`config.mk`:
```
export PLATFORM = ihp-sg13g2
export DESIGN_NAME = adder_seq_ctrl_flat
export DESIGN_NICKNAME = d
export VERILOG_FILES = /design/src/rtl/adder_seq_ctrl_if.sv /design/src/rtl/adder_seq_ctrl.sv /design/src/flat_wrapper.sv
export SDC_FILE = /design/constraint.sdc
export NUM_CORES = 1
export LEC_CHECK = 0
export BUFFER_PORTS_ARGS = -buffer_cell sg13g2_buf_1
export CAP_MARGIN = 20
export CORE_AREA = 20 20 122 125
export CTS_CLUSTER_DIAMETER = 30
export DETAILED_ROUTE_END_ITERATION = 8
export DIE_AREA = 0 0 142 145
export GPL_TIMING_DRIVEN = 0
export MAX_ROUTING_LAYER = Metal4
export PLACE_DENSITY = 0.93
export SYNTH_ARGS = -nofsm -noshare
export SYNTH_HDL_FRONTEND = slang
export SYNTH_SLANG_ARGS = --single-unit
export TNS_END_PERCENT = 1
```
`constraint.sdc`:
```
create_clock -name clk -period 1.6 [get_ports clk]
set_input_delay 0.16 -clock clk [delete_from_list [all_inputs] [get_ports clk]]
set_output_delay 0.16 -clock clk [all_outputs]
set_load 0.03 [all_outputs]
```
`src/rtl/adder_seq_ctrl_if.sv`:
```
// -----------------------------------------------------------------------------
// adder_seq_ctrl_if
//   Request/response bundle between two operand producers, one result consumer
//   and the adder_seq_ctrl block.
//
//   Handshake rule (both channels): a transfer happens on a rising clk edge
//   where valid and ready are both high. Once the sender raises valid it holds
//   its payload until that edge. A requester that drops valid before it is
//   granted is simply not served. The consumer may hold rsp_ready low for as
//   long as it likes.
//
//   Signals
//     req_valid [1:0]        per-requester request valid (bit i = requester i)
//     req_ready [1:0]        per-requester accept, at most one bit high
//     req_a     [2*WIDTH-1:0] operand A, requester i at [i*WIDTH +: WIDTH]
//     req_b     [2*WIDTH-1:0] operand B, same packing
//     req_cin   [1:0]        carry-in per requester
//     rsp_valid              result valid
//     rsp_ready              consumer accepts the result
//     rsp_id                 requester that owns the result
//     rsp_sum   [WIDTH-1:0]  A+B+Cin, low WIDTH bits
//     rsp_cout               carry out of bit WIDTH-1
//     rsp_ovf                signed overflow
//     busy                   job in flight or result waiting
//     dbg_state [1:0]        controller state (0 idle, 1 run, 2 done)
// -----------------------------------------------------------------------------
interface adder_seq_ctrl_if #(
   parameter int WIDTH = 16
);
   logic [1:0]         req_valid;
   logic [1:0]         req_ready;
   logic [2*WIDTH-1:0] req_a;
   logic [2*WIDTH-1:0] req_b;
   logic [1:0]         req_cin;
   logic               rsp_valid;
   logic               rsp_ready;
   logic               rsp_id;
   logic [WIDTH-1:0]   rsp_sum;
   logic               rsp_cout;
   logic               rsp_ovf;
   logic               busy;
   logic [1:0]         dbg_state;

   // Controller side.
   modport slave (
      input  req_valid, req_a, req_b, req_cin, rsp_ready,
      output req_ready, rsp_valid, rsp_id, rsp_sum, rsp_cout, rsp_ovf,
             busy, dbg_state
   );

   // Producer/consumer side.
   modport master (
      output req_valid, req_a, req_b, req_cin, rsp_ready,
      input  req_ready, rsp_valid, rsp_id, rsp_sum, rsp_cout, rsp_ovf,
             busy, dbg_state
   );
endinterface

```
`src/rtl/adder_seq_ctrl.sv`:
```
// -----------------------------------------------------------------------------
// adder_seq_ctrl
//   Shares a single 4-bit full-adder slice between two requesters and runs it
//   nibble-serially to add WIDTH-bit operands with carry chaining. Round-robin
//   arbitration picks the next job. The result comes back on one response
//   channel tagged with the requester id.
//
//   Ports
//     clk    rising-edge clock
//     rst_n  asynchronous active-low reset
//     bus    adder_seq_ctrl_if.slave: request/response channels, busy, state
//
//   Timing: the accepting edge moves to RUN. RUN lasts WIDTH/4 cycles, one
//   nibble per cycle, LSB first. rsp_valid rises WIDTH/4 edges after the
//   accepting edge and stays up until rsp_ready. Result registers hold their
//   last value while idle.
// -----------------------------------------------------------------------------
module adder_seq_ctrl #(
   parameter int WIDTH = 16
) (
   input  logic            clk,
   input  logic            rst_n,
   adder_seq_ctrl_if.slave bus
);
   localparam int NSLICE = WIDTH / 4;
   localparam int CW     = (NSLICE > 1) ? $clog2(NSLICE) : 1;
   localparam logic [CW-1:0] LAST_SLICE = CW'(NSLICE - 1);

   typedef enum logic [1:0] {
      S_IDLE = 2'd0,
      S_RUN  = 2'd1,
      S_DONE = 2'd2
   } state_t;

   state_t           state_q, state_d;
   logic             last_grant_q;
   logic [WIDTH-1:0] a_q, b_q;
   logic             carry_q;
   logic             id_q;
   logic [CW-1:0]    cnt_q;
   logic [WIDTH-1:0] rsp_sum_q;
   logic             rsp_cout_q, rsp_ovf_q, rsp_id_q;

   logic             any_valid;
   logic             grant;
   logic             accept;
   logic             last_slice;
   logic [3:0]       s_nib;
   logic             slice_co;
   logic             slice_ovf;
   logic [WIDTH-1:0] acc_next;

   // Arbitration. A tie goes to the requester that was not served last.
   always_comb begin
      any_valid = |bus.req_valid;
      grant     = 1'b0;
      if (&bus.req_valid) grant = ~last_grant_q;
      else                grant = bus.req_valid[1];
      accept = (state_q == S_IDLE) && any_valid;
      bus.req_ready = 2'b00;
      if (accept) bus.req_ready[grant] = 1'b1;
   end

   // Shared 4-bit slice. carry_q is loaded with cin on accept, so slice 0
   // sees the requester's carry-in.
   always_comb begin
      {slice_co, s_nib} = {1'b0, a_q[3:0]} + {1'b0, b_q[3:0]} + 5'(carry_q);
      // On the final slice the low nibbles are the operand sign nibbles.
      slice_ovf  = (a_q[3] == b_q[3]) && (s_nib[3] != a_q[3]);
      last_slice = (cnt_q == LAST_SLICE);
   end

   // Partial sums collect in a shift register that is one nibble shorter than
   // WIDTH. The current slice's nibble completes it, so the full sum is ready
   // in the same cycle as the final slice.
   generate
      if (NSLICE > 1) begin : g_acc
         logic [WIDTH-5:0] acc_q;
         assign acc_next = {s_nib, acc_q};
         always_ff @(posedge clk or negedge rst_n) begin
            if (!rst_n)                acc_q <= '0;
            else if (state_q == S_RUN) acc_q <= acc_next[WIDTH-1:4];
         end
      end else begin : g_acc1
         assign acc_next = s_nib;
      end
   endgenerate

   // Next-state logic.
   always_comb begin
      state_d = state_q;
      case (state_q)
         S_IDLE:  if (accept)        state_d = S_RUN;
         S_RUN:   if (last_slice)    state_d = S_DONE;
         S_DONE:  if (bus.rsp_ready) state_d = S_IDLE;
         default:                    state_d = S_IDLE;
      endcase
   end

   always_ff @(posedge clk or negedge rst_n) begin
      if (!rst_n) state_q <= S_IDLE;
      else        state_q <= state_d;
   end

   // Datapath registers.
   always_ff @(posedge clk or negedge rst_n) begin
      if (!rst_n) begin
         last_grant_q <= 1'b1;
         a_q          <= '0;
         b_q          <= '0;
         carry_q      <= 1'b0;
         id_q         <= 1'b0;
         cnt_q        <= '0;
         rsp_sum_q    <= '0;
         rsp_cout_q   <= 1'b0;
         rsp_ovf_q    <= 1'b0;
         rsp_id_q     <= 1'b0;
      end else begin
         if (accept) begin
            a_q          <= grant ? bus.req_a[2*WIDTH-1:WIDTH] : bus.req_a[WIDTH-1:0];
            b_q          <= grant ? bus.req_b[2*WIDTH-1:WIDTH] : bus.req_b[WIDTH-1:0];
            carry_q      <= bus.req_cin[grant];
            id_q         <= grant;
            last_grant_q <= grant;
            cnt_q        <= '0;
         end else if (state_q == S_RUN) begin
            a_q     <= a_q >> 4;
            b_q     <= b_q >> 4;
            carry_q <= slice_co;
            cnt_q   <= cnt_q + CW'(1);
            if (last_slice) begin
               rsp_sum_q  <= acc_next;
               rsp_cout_q <= slice_co;
               rsp_ovf_q  <= slice_ovf;
               rsp_id_q   <= id_q;
            end
         end
      end
   end

   assign bus.rsp_valid = (state_q == S_DONE);
   assign bus.busy      = (state_q != S_IDLE);
   assign bus.rsp_sum   = rsp_sum_q;
   assign bus.rsp_cout  = rsp_cout_q;
   assign bus.rsp_ovf   = rsp_ovf_q;
   assign bus.rsp_id    = rsp_id_q;
   assign bus.dbg_state = state_q;
endmodule

```
`src/flat_wrapper.sv`:
```
// flat-port wrapper written by rule: the top's interface ports become plain ports
module adder_seq_ctrl_flat 
#(
   parameter int WIDTH = 16
)
  (clk, rst_n, bus_req_valid, bus_req_a, bus_req_b, bus_req_cin, bus_rsp_ready, bus_req_ready, bus_rsp_valid, bus_rsp_id, bus_rsp_sum, bus_rsp_cout, bus_rsp_ovf, bus_busy, bus_dbg_state);
  adder_seq_ctrl_if #(.WIDTH(WIDTH)) bus_i ();
  input  logic clk;
  input  logic rst_n;
  input wire logic [$bits(bus_i.req_valid)-1:0] bus_req_valid;
  input wire logic [$bits(bus_i.req_a)-1:0] bus_req_a;
  input wire logic [$bits(bus_i.req_b)-1:0] bus_req_b;
  input wire logic [$bits(bus_i.req_cin)-1:0] bus_req_cin;
  input wire logic [$bits(bus_i.rsp_ready)-1:0] bus_rsp_ready;
  output wire logic [$bits(bus_i.req_ready)-1:0] bus_req_ready;
  output wire logic [$bits(bus_i.rsp_valid)-1:0] bus_rsp_valid;
  output wire logic [$bits(bus_i.rsp_id)-1:0] bus_rsp_id;
  output wire logic [$bits(bus_i.rsp_sum)-1:0] bus_rsp_sum;
  output wire logic [$bits(bus_i.rsp_cout)-1:0] bus_rsp_cout;
  output wire logic [$bits(bus_i.rsp_ovf)-1:0] bus_rsp_ovf;
  output wire logic [$bits(bus_i.busy)-1:0] bus_busy;
  output wire logic [$bits(bus_i.dbg_state)-1:0] bus_dbg_state;
  assign bus_i.req_valid = bus_req_valid;
  assign bus_i.req_a = bus_req_a;
  assign bus_i.req_b = bus_req_b;
  assign bus_i.req_cin = bus_req_cin;
  assign bus_i.rsp_ready = bus_rsp_ready;
  assign bus_req_ready = bus_i.req_ready;
  assign bus_rsp_valid = bus_i.rsp_valid;
  assign bus_rsp_id = bus_i.rsp_id;
  assign bus_rsp_sum = bus_i.rsp_sum;
  assign bus_rsp_cout = bus_i.rsp_cout;
  assign bus_rsp_ovf = bus_i.rsp_ovf;
  assign bus_busy = bus_i.busy;
  assign bus_dbg_state = bus_i.dbg_state;
  adder_seq_ctrl #(.WIDTH(WIDTH)) u_core (.clk(clk), .rst_n(rst_n), .bus(bus_i));
endmodule
```
# ---- After elaboration in Yosys (flattened, before gate mapping)
# Cells that the tools add are included.
dict set report totals {
  mem_bits_ro 0
  mem_count 0
  latch_bits 0
  ff_bits 70
  mem_bits_rw 0
  out_inout_bits 25
}
dict set report classes {
  n_bitwise 2
  n_shift 0
  n_eq_ne 8
  div_mod_pow 0
  n_mux 20
  n_reduce_logical 10
  magnitude_cmp 2
  n_mul 0
  n_addsub 3
}
# cell n
set op_table {}
lappend op_table {{16-bit two-way mux} 6}
lappend op_table {{2-bit two-way mux} 6}
lappend op_table {{1-bit two-way mux} 6}
lappend op_table {{2-bit case mux with 3 select lines} 1}
lappend op_table {{3-bit AND reduction} 2}
lappend op_table {{4-bit by 4-bit adder with 5-bit output} 1}
lappend op_table {{5-bit by 1-bit adder with 5-bit output} 1}
lappend op_table {{2-bit == test (second input constant)} 2}
lappend op_table {{2-bit by 1-bit != test with 1-bit output (second input constant)} 2}
lappend op_table {{2-bit nonzero test} 2}
lappend op_table {{1-bit logical AND} 3}
lappend op_table {{2-bit by 1-bit adder with 2-bit output (second input constant)} 1}
lappend op_table {{2-bit by 1-bit == test with 1-bit output (second input constant)} 1}
lappend op_table {{2-bit logical NOT} 1}
lappend op_table {{1-bit by 2-bit < comparator with 1-bit output (second input constant)} 1}
lappend op_table {{2-bit != test (second input constant)} 1}
lappend op_table {{1-bit inverter} 2}
lappend op_table {{2-bit AND reduction} 1}
lappend op_table {{2-bit OR reduction} 1}
lappend op_table {{1-bit demux with 1-bit select} 1}
lappend op_table {{1-bit == test} 1}
lappend op_table {{1-bit greater-or-equal comparator (second input constant)} 1}
lappend op_table {{1-bit != test} 1}

# ---- Depth between registers and ports, before layout
# Gate-level depths: netlist (run 1).
dict set report depth {
  ltp_word 7
  depth_mapped 8
  mapped_depth_nobuf 6
}

# ---- Worst setup path after synthesis (run 1)
# Ideal clock, no wire load.
dict set report synth_timing {
  path_type {flip-flop to flip-flop}
  startpoint {register u_core.state_q[0] (netlist: u_core.bus.dbg_state[0])}
  endpoint {register u_core.a_q[12]}
  n_path_buf 1
  stages_incl_launch_ff 7
  slack_ns 0.440
  setup_ns 0.119
  t_arrival_ns 1.041
  synth_period_minus_slack_ns 1.160
  required_ns 1.481
  cell_sequence {dfrbpq_1 > nor2_2 > inv_1 > nor3_2 > buf_2 > nand2_1 > nand2_1}
}
dict set report synth_via {
  elab_chain_len 3
  word_cells_on_any_way 5
  cone_classes {eq/ne: 1; mux: 1; reduce/logical: 3}
}
# item line
set synth_lines {}
lappend synth_lines {{start, declared} adder_seq_ctrl.sv:35} ;# state_t state_q, state_d;
lappend synth_lines {{start signal, assigned} adder_seq_ctrl.sv:102} ;# else state_q <= state_d;
lappend synth_lines {{2-bit logical NOT} adder_seq_ctrl.sv:59} ;# accept = (state_q == S_IDLE) && any_valid;
lappend synth_lines {{1-bit logical AND} adder_seq_ctrl.sv:59}
lappend synth_lines {{16-bit two-way mux or 2-bit nonzero test (tied branches)} --}
lappend synth_lines {{end signal, assigned} adder_seq_ctrl.sv:120} ;# a_q <= grant ? bus.req_a[2*WIDTH-1:WIDTH] : bus.req_a[WIDTH-1:0];
lappend synth_lines {{end signal, assigned} adder_seq_ctrl.sv:127} ;# a_q <= a_q >> 4;
lappend synth_lines {{end, declared} adder_seq_ctrl.sv:37} ;# logic [WIDTH-1:0] a_q, b_q;
# Several ways; a longest one is shown, not always the timed one.
# A chain may end at the register's enable or synchronous reset.

# ---- Worst setup path in the final report (run 1)
dict set report layout_timing {
  startpoint {register u_core.state_q[0] (netlist: u_core.bus.dbg_state[0])}
  endpoint {output bus_req_ready[1]}
}
dict set report layout_via {
  elab_chain_len 3
}
# item line
set layout_lines {}
lappend layout_lines {{2-bit logical NOT} adder_seq_ctrl.sv:59}
lappend layout_lines {{1-bit logical AND} adder_seq_ctrl.sv:59}
lappend layout_lines {{2-bit two-way mux} adder_seq_ctrl.sv:61} ;# if (accept) bus.req_ready[grant] = 1'b1;
lappend layout_lines {{end, declared} flat_wrapper.sv:15} ;# output wire logic [$bits(bus_i.req_ready)-1:0] bus_req_ready;
# Every way passes these cells.

==> results of run 1 <==
==> worst min-delay path, cell delays in order <==
cell	delay, ps
buf_1	50
nand2b_1	70
nand2_1	40
==> layout by cell type, fill, tap and decap left out <==
master,count
or3_1,1
dfrbpq_1,70
a21o_1,8
and2_1,3
nor2b_1,4
and3_1,1
xor2_1,3
xnor2_1,5
nor3_2,1
buf_8,17
a221oi_1,1
nand2b_1,3
a22oi_1,53
mux2_1,24
nand2_1,35
buf_1,137
a21oi_1,6
buf_4,1
nor2_1,5
nand2_2,1
nor2_2,1
inv_1,31
buf_2,9
o21ai_1,34
dlygate4sd3_1,9
==> area by class of cell <==
class | instances | area (um^2) | area share (%)
multi-input cells | 189 | 2050 | 28.2
clock buffers | 17 | 392 | 5.38
plain buffers | 22 | 192 | 2.64
flip-flops and latches | 70 | 3430 | 47.1
clock inverters | 10 | 54.4 | 0.747
inverters | 21 | 114 | 1.57
repair buffers | 134 | 1050 | 14.5
==> metal layers <==
metal   up-vias  part of all wire, %  GRT usage, %
Metal1     1444                    -             -
Metal2     1273                   50          21.4
Metal3      117                   45          13.8
Metal4        0                  5.8         0.355
Metal5        -                    0             -
==> state kept, by name, summed over array words and instances, names as in the netlist <==
name	cells
u_core.b_q	16
u_core.a_q	16
u_core.last_grant_q	1
u_core.bus.dbg_state	2
u_core.carry_q	1
u_core.bus.rsp_ovf	1
u_core.bus.rsp_id	1
u_core.bus.rsp_sum	16
u_core.bus.rsp_cout	1
u_core.cnt_q	2
u_core.id_q	1
u_core.g_acc.acc_q	12
==> power by group through the flow <==
| stage | Sequential, mW | Clock (mW) | Combinational [mW] |
|---|---|---|---|
| finish | 3.94 | 1.25 | 2.50 |
| global route | 4.00 | 1.34 | 2.72 |
| CTS | 3.95 | 1.27 | 2.50 |
| detailed placement | 3.97 | 0 | 2.47 |
| global placement | 3.93 | 0 | 2.26 |
| floorplan | 4.09 | 0 | 1.56 |
==> per-stage QoR <==
step | instance area (um^2) | TNS (ps)
6_report | 7290 | 0
5_1_grt | 7290 | 0
4_1_cts | 7290 | 0
3_5_place_dp | 6700 | 0
2_1_floorplan | 5790 | 0
3_3_place_gp | 6480 | -25660
==> kinds of logic (layout without fill, tap and decap cells) <==
group / count (synthesis) / after routing / share of synthesized area [%]
mux: 24 / 24 / 7.53
compound gates: 102 / 102 / 18.2
buf+inv: 43 / 204 / 5.30
simple gates: 55 / 55 / 7.68
xor+xnor: 8 / 8 / 2.01
flops: 70 / 70 / 59.3
==> final timing paths <==
path / startpoint / endpoint / slack, ps
setup / recovery: u_core.bus.dbg_state[0] / bus_req_ready[1] / 100
min in group asynchronous: rst_n / u_core.g_acc.acc_q[5] / 300
hold / removal: bus_rsp_ready / u_core.bus.dbg_state[1] / 30
max in group asynchronous: rst_n / u_core.g_acc.acc_q[4] / 800
hold reg to reg: u_core.bus.rsp_sum[15] / u_core.bus.rsp_sum[15] / 280
setup reg to reg: u_core.bus.dbg_state[0] / u_core.a_q[5] / 160
==> run summary, run 1 <==
# Max-Cap Violations -> 0
Starting Density -> 55.7%
pre-CTS setup slack -> 198 ps
H-tree depth -> 4
row count -> 27
CP endpoint kind -> output pin
cell area after synthesis -> 5790 um^2
placed insts -> 427
crit path cell chain -> nor2_2 -> inv_1 -> nor3_2 -> buf_2 -> buf_1
Period Utilization, post-route -> 93.7%
Resized cells post-CTS -> 0
Metal3 routed WL -> 5770 um
synth warn -> 1
Pleak -> 248 nW
Fmax -> 667 MHz
Post-synth top cells -> dfrbpq_1 (70), a22oi_1 (53), nand2_1 (35)
DR DRC count -> 0
antenna violations before repair -> 0
chip width -> 142 um
DRT Wirelength -> 12900 um
worst setup path class -> flop to output pin
hold slack final -> 27.2 ps
top-count cell post-synth -> dfrbpq_1
Die Y -> 145 um
Overflow after GRT -> 0
Hold Path Depth -> 3
Setup-failing EPs final -> 0
Nets -> 526
slowest CP cell -> nor3_2
Power Total -> 7.70 mW
maximum VDD drop -> 12.1 mV
CTS tree -> built
final hold violations -> 0
CTS Buffer Depth -> 2
Routed Antenna Nets -> 0
FF+latch count, synth -> 70
fillers -> 444
Clk Latency, worst-skew pair -> 330 ps
vias per cell -> 6.12
Core Util, Final -> 70.2%
clock period minus worst slack -> 1500 ps
sequential-to-total area share from yosys stat -> 59.3%
Crit path max-delay family -> buffers and inverters
Metal4 wire len -> 750 um
max-fanout violation count -> 1
Post-Route Skew -> 7.37 ps
Slowest Stage Delay on Critical Path -> 280 ps
crit path buf inv count -> 3
top cell type's share of synthesized area -> 59.3%
Core Area -> 10400 um^2
dpl hpwl -> 10100 um
# port buffers -> 95
cts hold-fix bufs -> 9
RSZ-0062 raised after global routing -> no
GP Congestion -> 0.762
Pwr per Cell Area -> 1060 nW/um^2
clock share of power -> 16.2%
top_reg_cell synth -> dfrbpq_1
die area -> 20600 um^2
Pins Over Slew Limit -> 0
Sw Pwr -> 2.24 mW
setup ws final -> 101 ps
post-CTS setup buffers -> 0
Critical Path Source Type -> flop
CP Depth -> 5
Sw Ratio -> 29.1%
R2R depth -> 10
global-route wire length before repair -> 19700 um
Metal2 wire length -> 6390 um
crit-path max FO -> 8
clock root buffer -> buf_4
IO Pins -> 96
Seq pwr share -> 51.2%
Vias -> 2834
Area growth syn-to-layout -> 25.9%
Gate Count Post-Synth -> 302
Worst slew margin -> 87.5%
number of distinct library cells after synthesis -> 23
vias in the first global route -> 2860
Synth area leaders -> dfrbpq_1 (59%), a22oi_1 (9.9%), mux2_1 (7.5%)
CTS Buf Count -> 17
Comb power frac -> 32.5%
Worst Tran Pin Value -> 315 ps
DR iter-0 viols -> 176
Min-Delay Path Class -> primary input to flop
status -> complete, but fails checks
# Taps -> 0
Synth area leader -> dfrbpq_1
largest net degree at the start of global routing -> 17
DR WL/cell -> 27.9 um
fraction of layout cells with a size suffix above 1 -> 6.48%
CTS Sinks -> 70
Arr. time, crit path -> 1340 ps
Power Internal -> 5.45 mW
clk slew on worst S/H paths -> 30 ps
failing checks -> max-fanout violations
n_diodes -> 0
GRT Util Overall -> 12.0%
Non-Filler Instances -> 463
1st-pass router iterations -> 4
Data required, critical path -> 1440 ps
Synth Area per Inst -> 19.2 um^2
Post-Syn Nets -> 373
Power figures use the tool's default switching activity.
==> inputs of run 2 (changes only) <==
--- a/config.mk
+++ b/config.mk
@@ -11,10 +11,8 @@
 export CTS_CLUSTER_DIAMETER = 30
 export DETAILED_ROUTE_END_ITERATION = 8
 export DIE_AREA = 0 0 142 145
-export GPL_TIMING_DRIVEN = 0
 export MAX_ROUTING_LAYER = Metal4
 export PLACE_DENSITY = 0.93
 export SYNTH_ARGS = -nofsm -noshare
 export SYNTH_HDL_FRONTEND = slang
 export SYNTH_SLANG_ARGS = --single-unit
-export TNS_END_PERCENT = 1
==> run 2 against run 1 <==
The flow still finishes with violations (max-fanout violations). Sequential share of layout area increased by 0.29 points. Worst setup slack better by 62 ps. Core utilization shrank 0.44 points. Critical path type unchanged. Critical endpoint unchanged. Largest cell class unchanged.
==> run summary, run 2 (synthesis gave the netlist of run 1 again) <==
status -> complete, but fails checks
failing checks -> max-fanout violations
Pleak -> 245 nW
worst setup path class -> flop to output pin
row count -> 27
CP endpoint kind -> output pin
CTS Buffer Depth -> 2
most common cell after layout, fill and taps aside -> buf_1
Setup TNS -> 0 ps
most frequent cells in the layout -> buf_1 (133), dfrbpq_1 (70), a22oi_1 (53)
DR iter-0 viols -> 196
fillers -> 470
Die Y -> 145 um
Vias -> 2850
clock root buffer -> buf_4
Starting Density -> 55.7%
pre-CTS setup slack -> 241 ps
RSZ-0062 raised after global routing -> no
die area -> 20600 um^2
Data required, critical path -> 1440 ps
chip width -> 142 um
Overflow after GRT -> 0
FF/Latch Area -> 3430 um^2
Routed Antenna Nets -> 0
DR WL/cell -> 27.0 um
Slowest Stage Delay on Critical Path -> 210 ps
Area growth syn-to-layout -> 25.1%
CTS Sinks -> 70
maximum VDD drop -> 11.2 mV
# port buffers -> 95
setup ws final -> 164 ps
vias in the first global route -> 2849
max-fanout violation count -> 1
Sw Pwr -> 2.19 mW
CTS Buf Count -> 17
slowest CP cell -> dfrbpq_1
n_diodes -> 0
Metal2 wire length -> 6180 um
fraction of layout cells with a size suffix above 1 -> 6.55%
Pwr per Cell Area -> 1050 nW/um^2
DRT Wirelength -> 12300 um
Multi-input gate area -> 2050 um^2
crit-path max FO -> 8
vias per cell -> 6.22
GP Congestion -> 0.768
Fmax -> 696 MHz
Setup-failing EPs final -> 0
clk slew on worst S/H paths -> 30 ps
GRT Util Overall -> 11.4%
IO Pins -> 96
Sw Ratio -> 28.8%
crit path cell chain -> nor2_2 -> inv_1 -> nor3_2 -> buf_8 -> buf_1 -> buf_1
CTS tree -> built
Critical Path Source Type -> flop
global-route wire length before repair -> 18800 um
Core Area -> 10400 um^2
1st-pass router iterations -> 6
dpl hpwl -> 9660 um
# Max-Cap Violations -> 0
largest net degree at the start of global routing -> 17
clock share of power -> 16.4%
Clk Latency, worst-skew pair -> 330 ps
Worst Tran Pin Value -> 227 ps
Period Utilization, post-route -> 89.8%
Pins Over Slew Limit -> 0
Comb power frac -> 31.8%
Power Internal -> 5.42 mW
Arr. time, crit path -> 1280 ps
Metal4 wire len -> 523 um
Nets -> 521
Seq pwr share -> 51.9%
Power Total -> 7.61 mW
Post-Route Skew -> 2.75 ps
DR DRC count -> 0
cell mode on critical path -> buf_1
H-tree depth -> 4
Min-Delay Path Class -> primary input to flop
# Taps -> 0
Metal3 routed WL -> 5650 um
Worst slew margin -> 90.9%
antenna violations before repair -> 0
clock period minus worst slack -> 1440 ps
final hold violations -> 0
## run 2: cell types whose count changed in the layout (fill, tap and decap cells not counted), sizes merged
cell         delta
buf             -4
dlygate4sd3     -1
## run 2: path summary, 6_finish.rpt
check,from,end,slack [ps],cells after the start
setup / recovery,u_core.bus.dbg_state[0],bus_req_ready[1],160,6
hold / removal,bus_req_b[22],u_core.b_q[6],30,3
setup reg to reg,u_core.bus.dbg_state[0],u_core.a_q[11],210,8
hold reg to reg,u_core.bus.rsp_sum[14],u_core.bus.rsp_sum[14],290,2
max in group asynchronous,rst_n,u_core.bus.rsp_sum[8],1070,4
min in group asynchronous,rst_n,u_core.a_q[12],120,2
## run 2: layer usage
metal,vias up,global-route usage [%],share of wire (%)
Metal4,0,0.200,4.2
Metal3,95,13.1,46
Metal1,1434,-,-
Metal2,1321,20.4,50
Metal5,-,-,0
## run 2: layout make-up
| type | instances | share of cell area [%] |
|---|---|---|
| clock inverters | 10 | 0.752 |
| multi-input cells | 189 | 28.3 |
| inverters | 21 | 1.58 |
| repair buffers | 151 | 16.6 |
| flip-flops and latches | 70 | 47.3 |
| clock buffers | 17 | 5.41 |
## run 2: through the flow
stage               util [%]  hold WS [ps]  area [um^2]  instances
floorplan                  -           254         5790        302
global placement        63.9           272         6640        419
detailed placement      63.9           278         6640        419
CTS                     69.3          4.72         7200        453
global route            69.7          14.2         7240        458
finish                  69.7          30.3         7240        458
## run 2: timing repair
action	CTS	global route
setup endpoints to repair	0	1
setup buffers	0	4
hold buffers	7	1
hold endpoints to repair	7	1
gates resized for setup	0	0
## run 2: power by group through the flow
stage                     Sequential [mW]  Clock [mW]  Combinational, mW
after floorplan                      4.09           0               1.56
after detailed placement             3.97           0               2.38
after global placement               3.93           0               2.26
after CTS                            3.95        1.26               2.40
final                                3.95        1.24               2.42
after global routing                 4.01        1.33               2.66
## run 2: worst max-delay path, delay by kind of cell, from the launching register on
kind                   cells  cell delay (ps)
buffers and inverters      4              450
and+or+nand+nor            2              280
DFF                        1              210
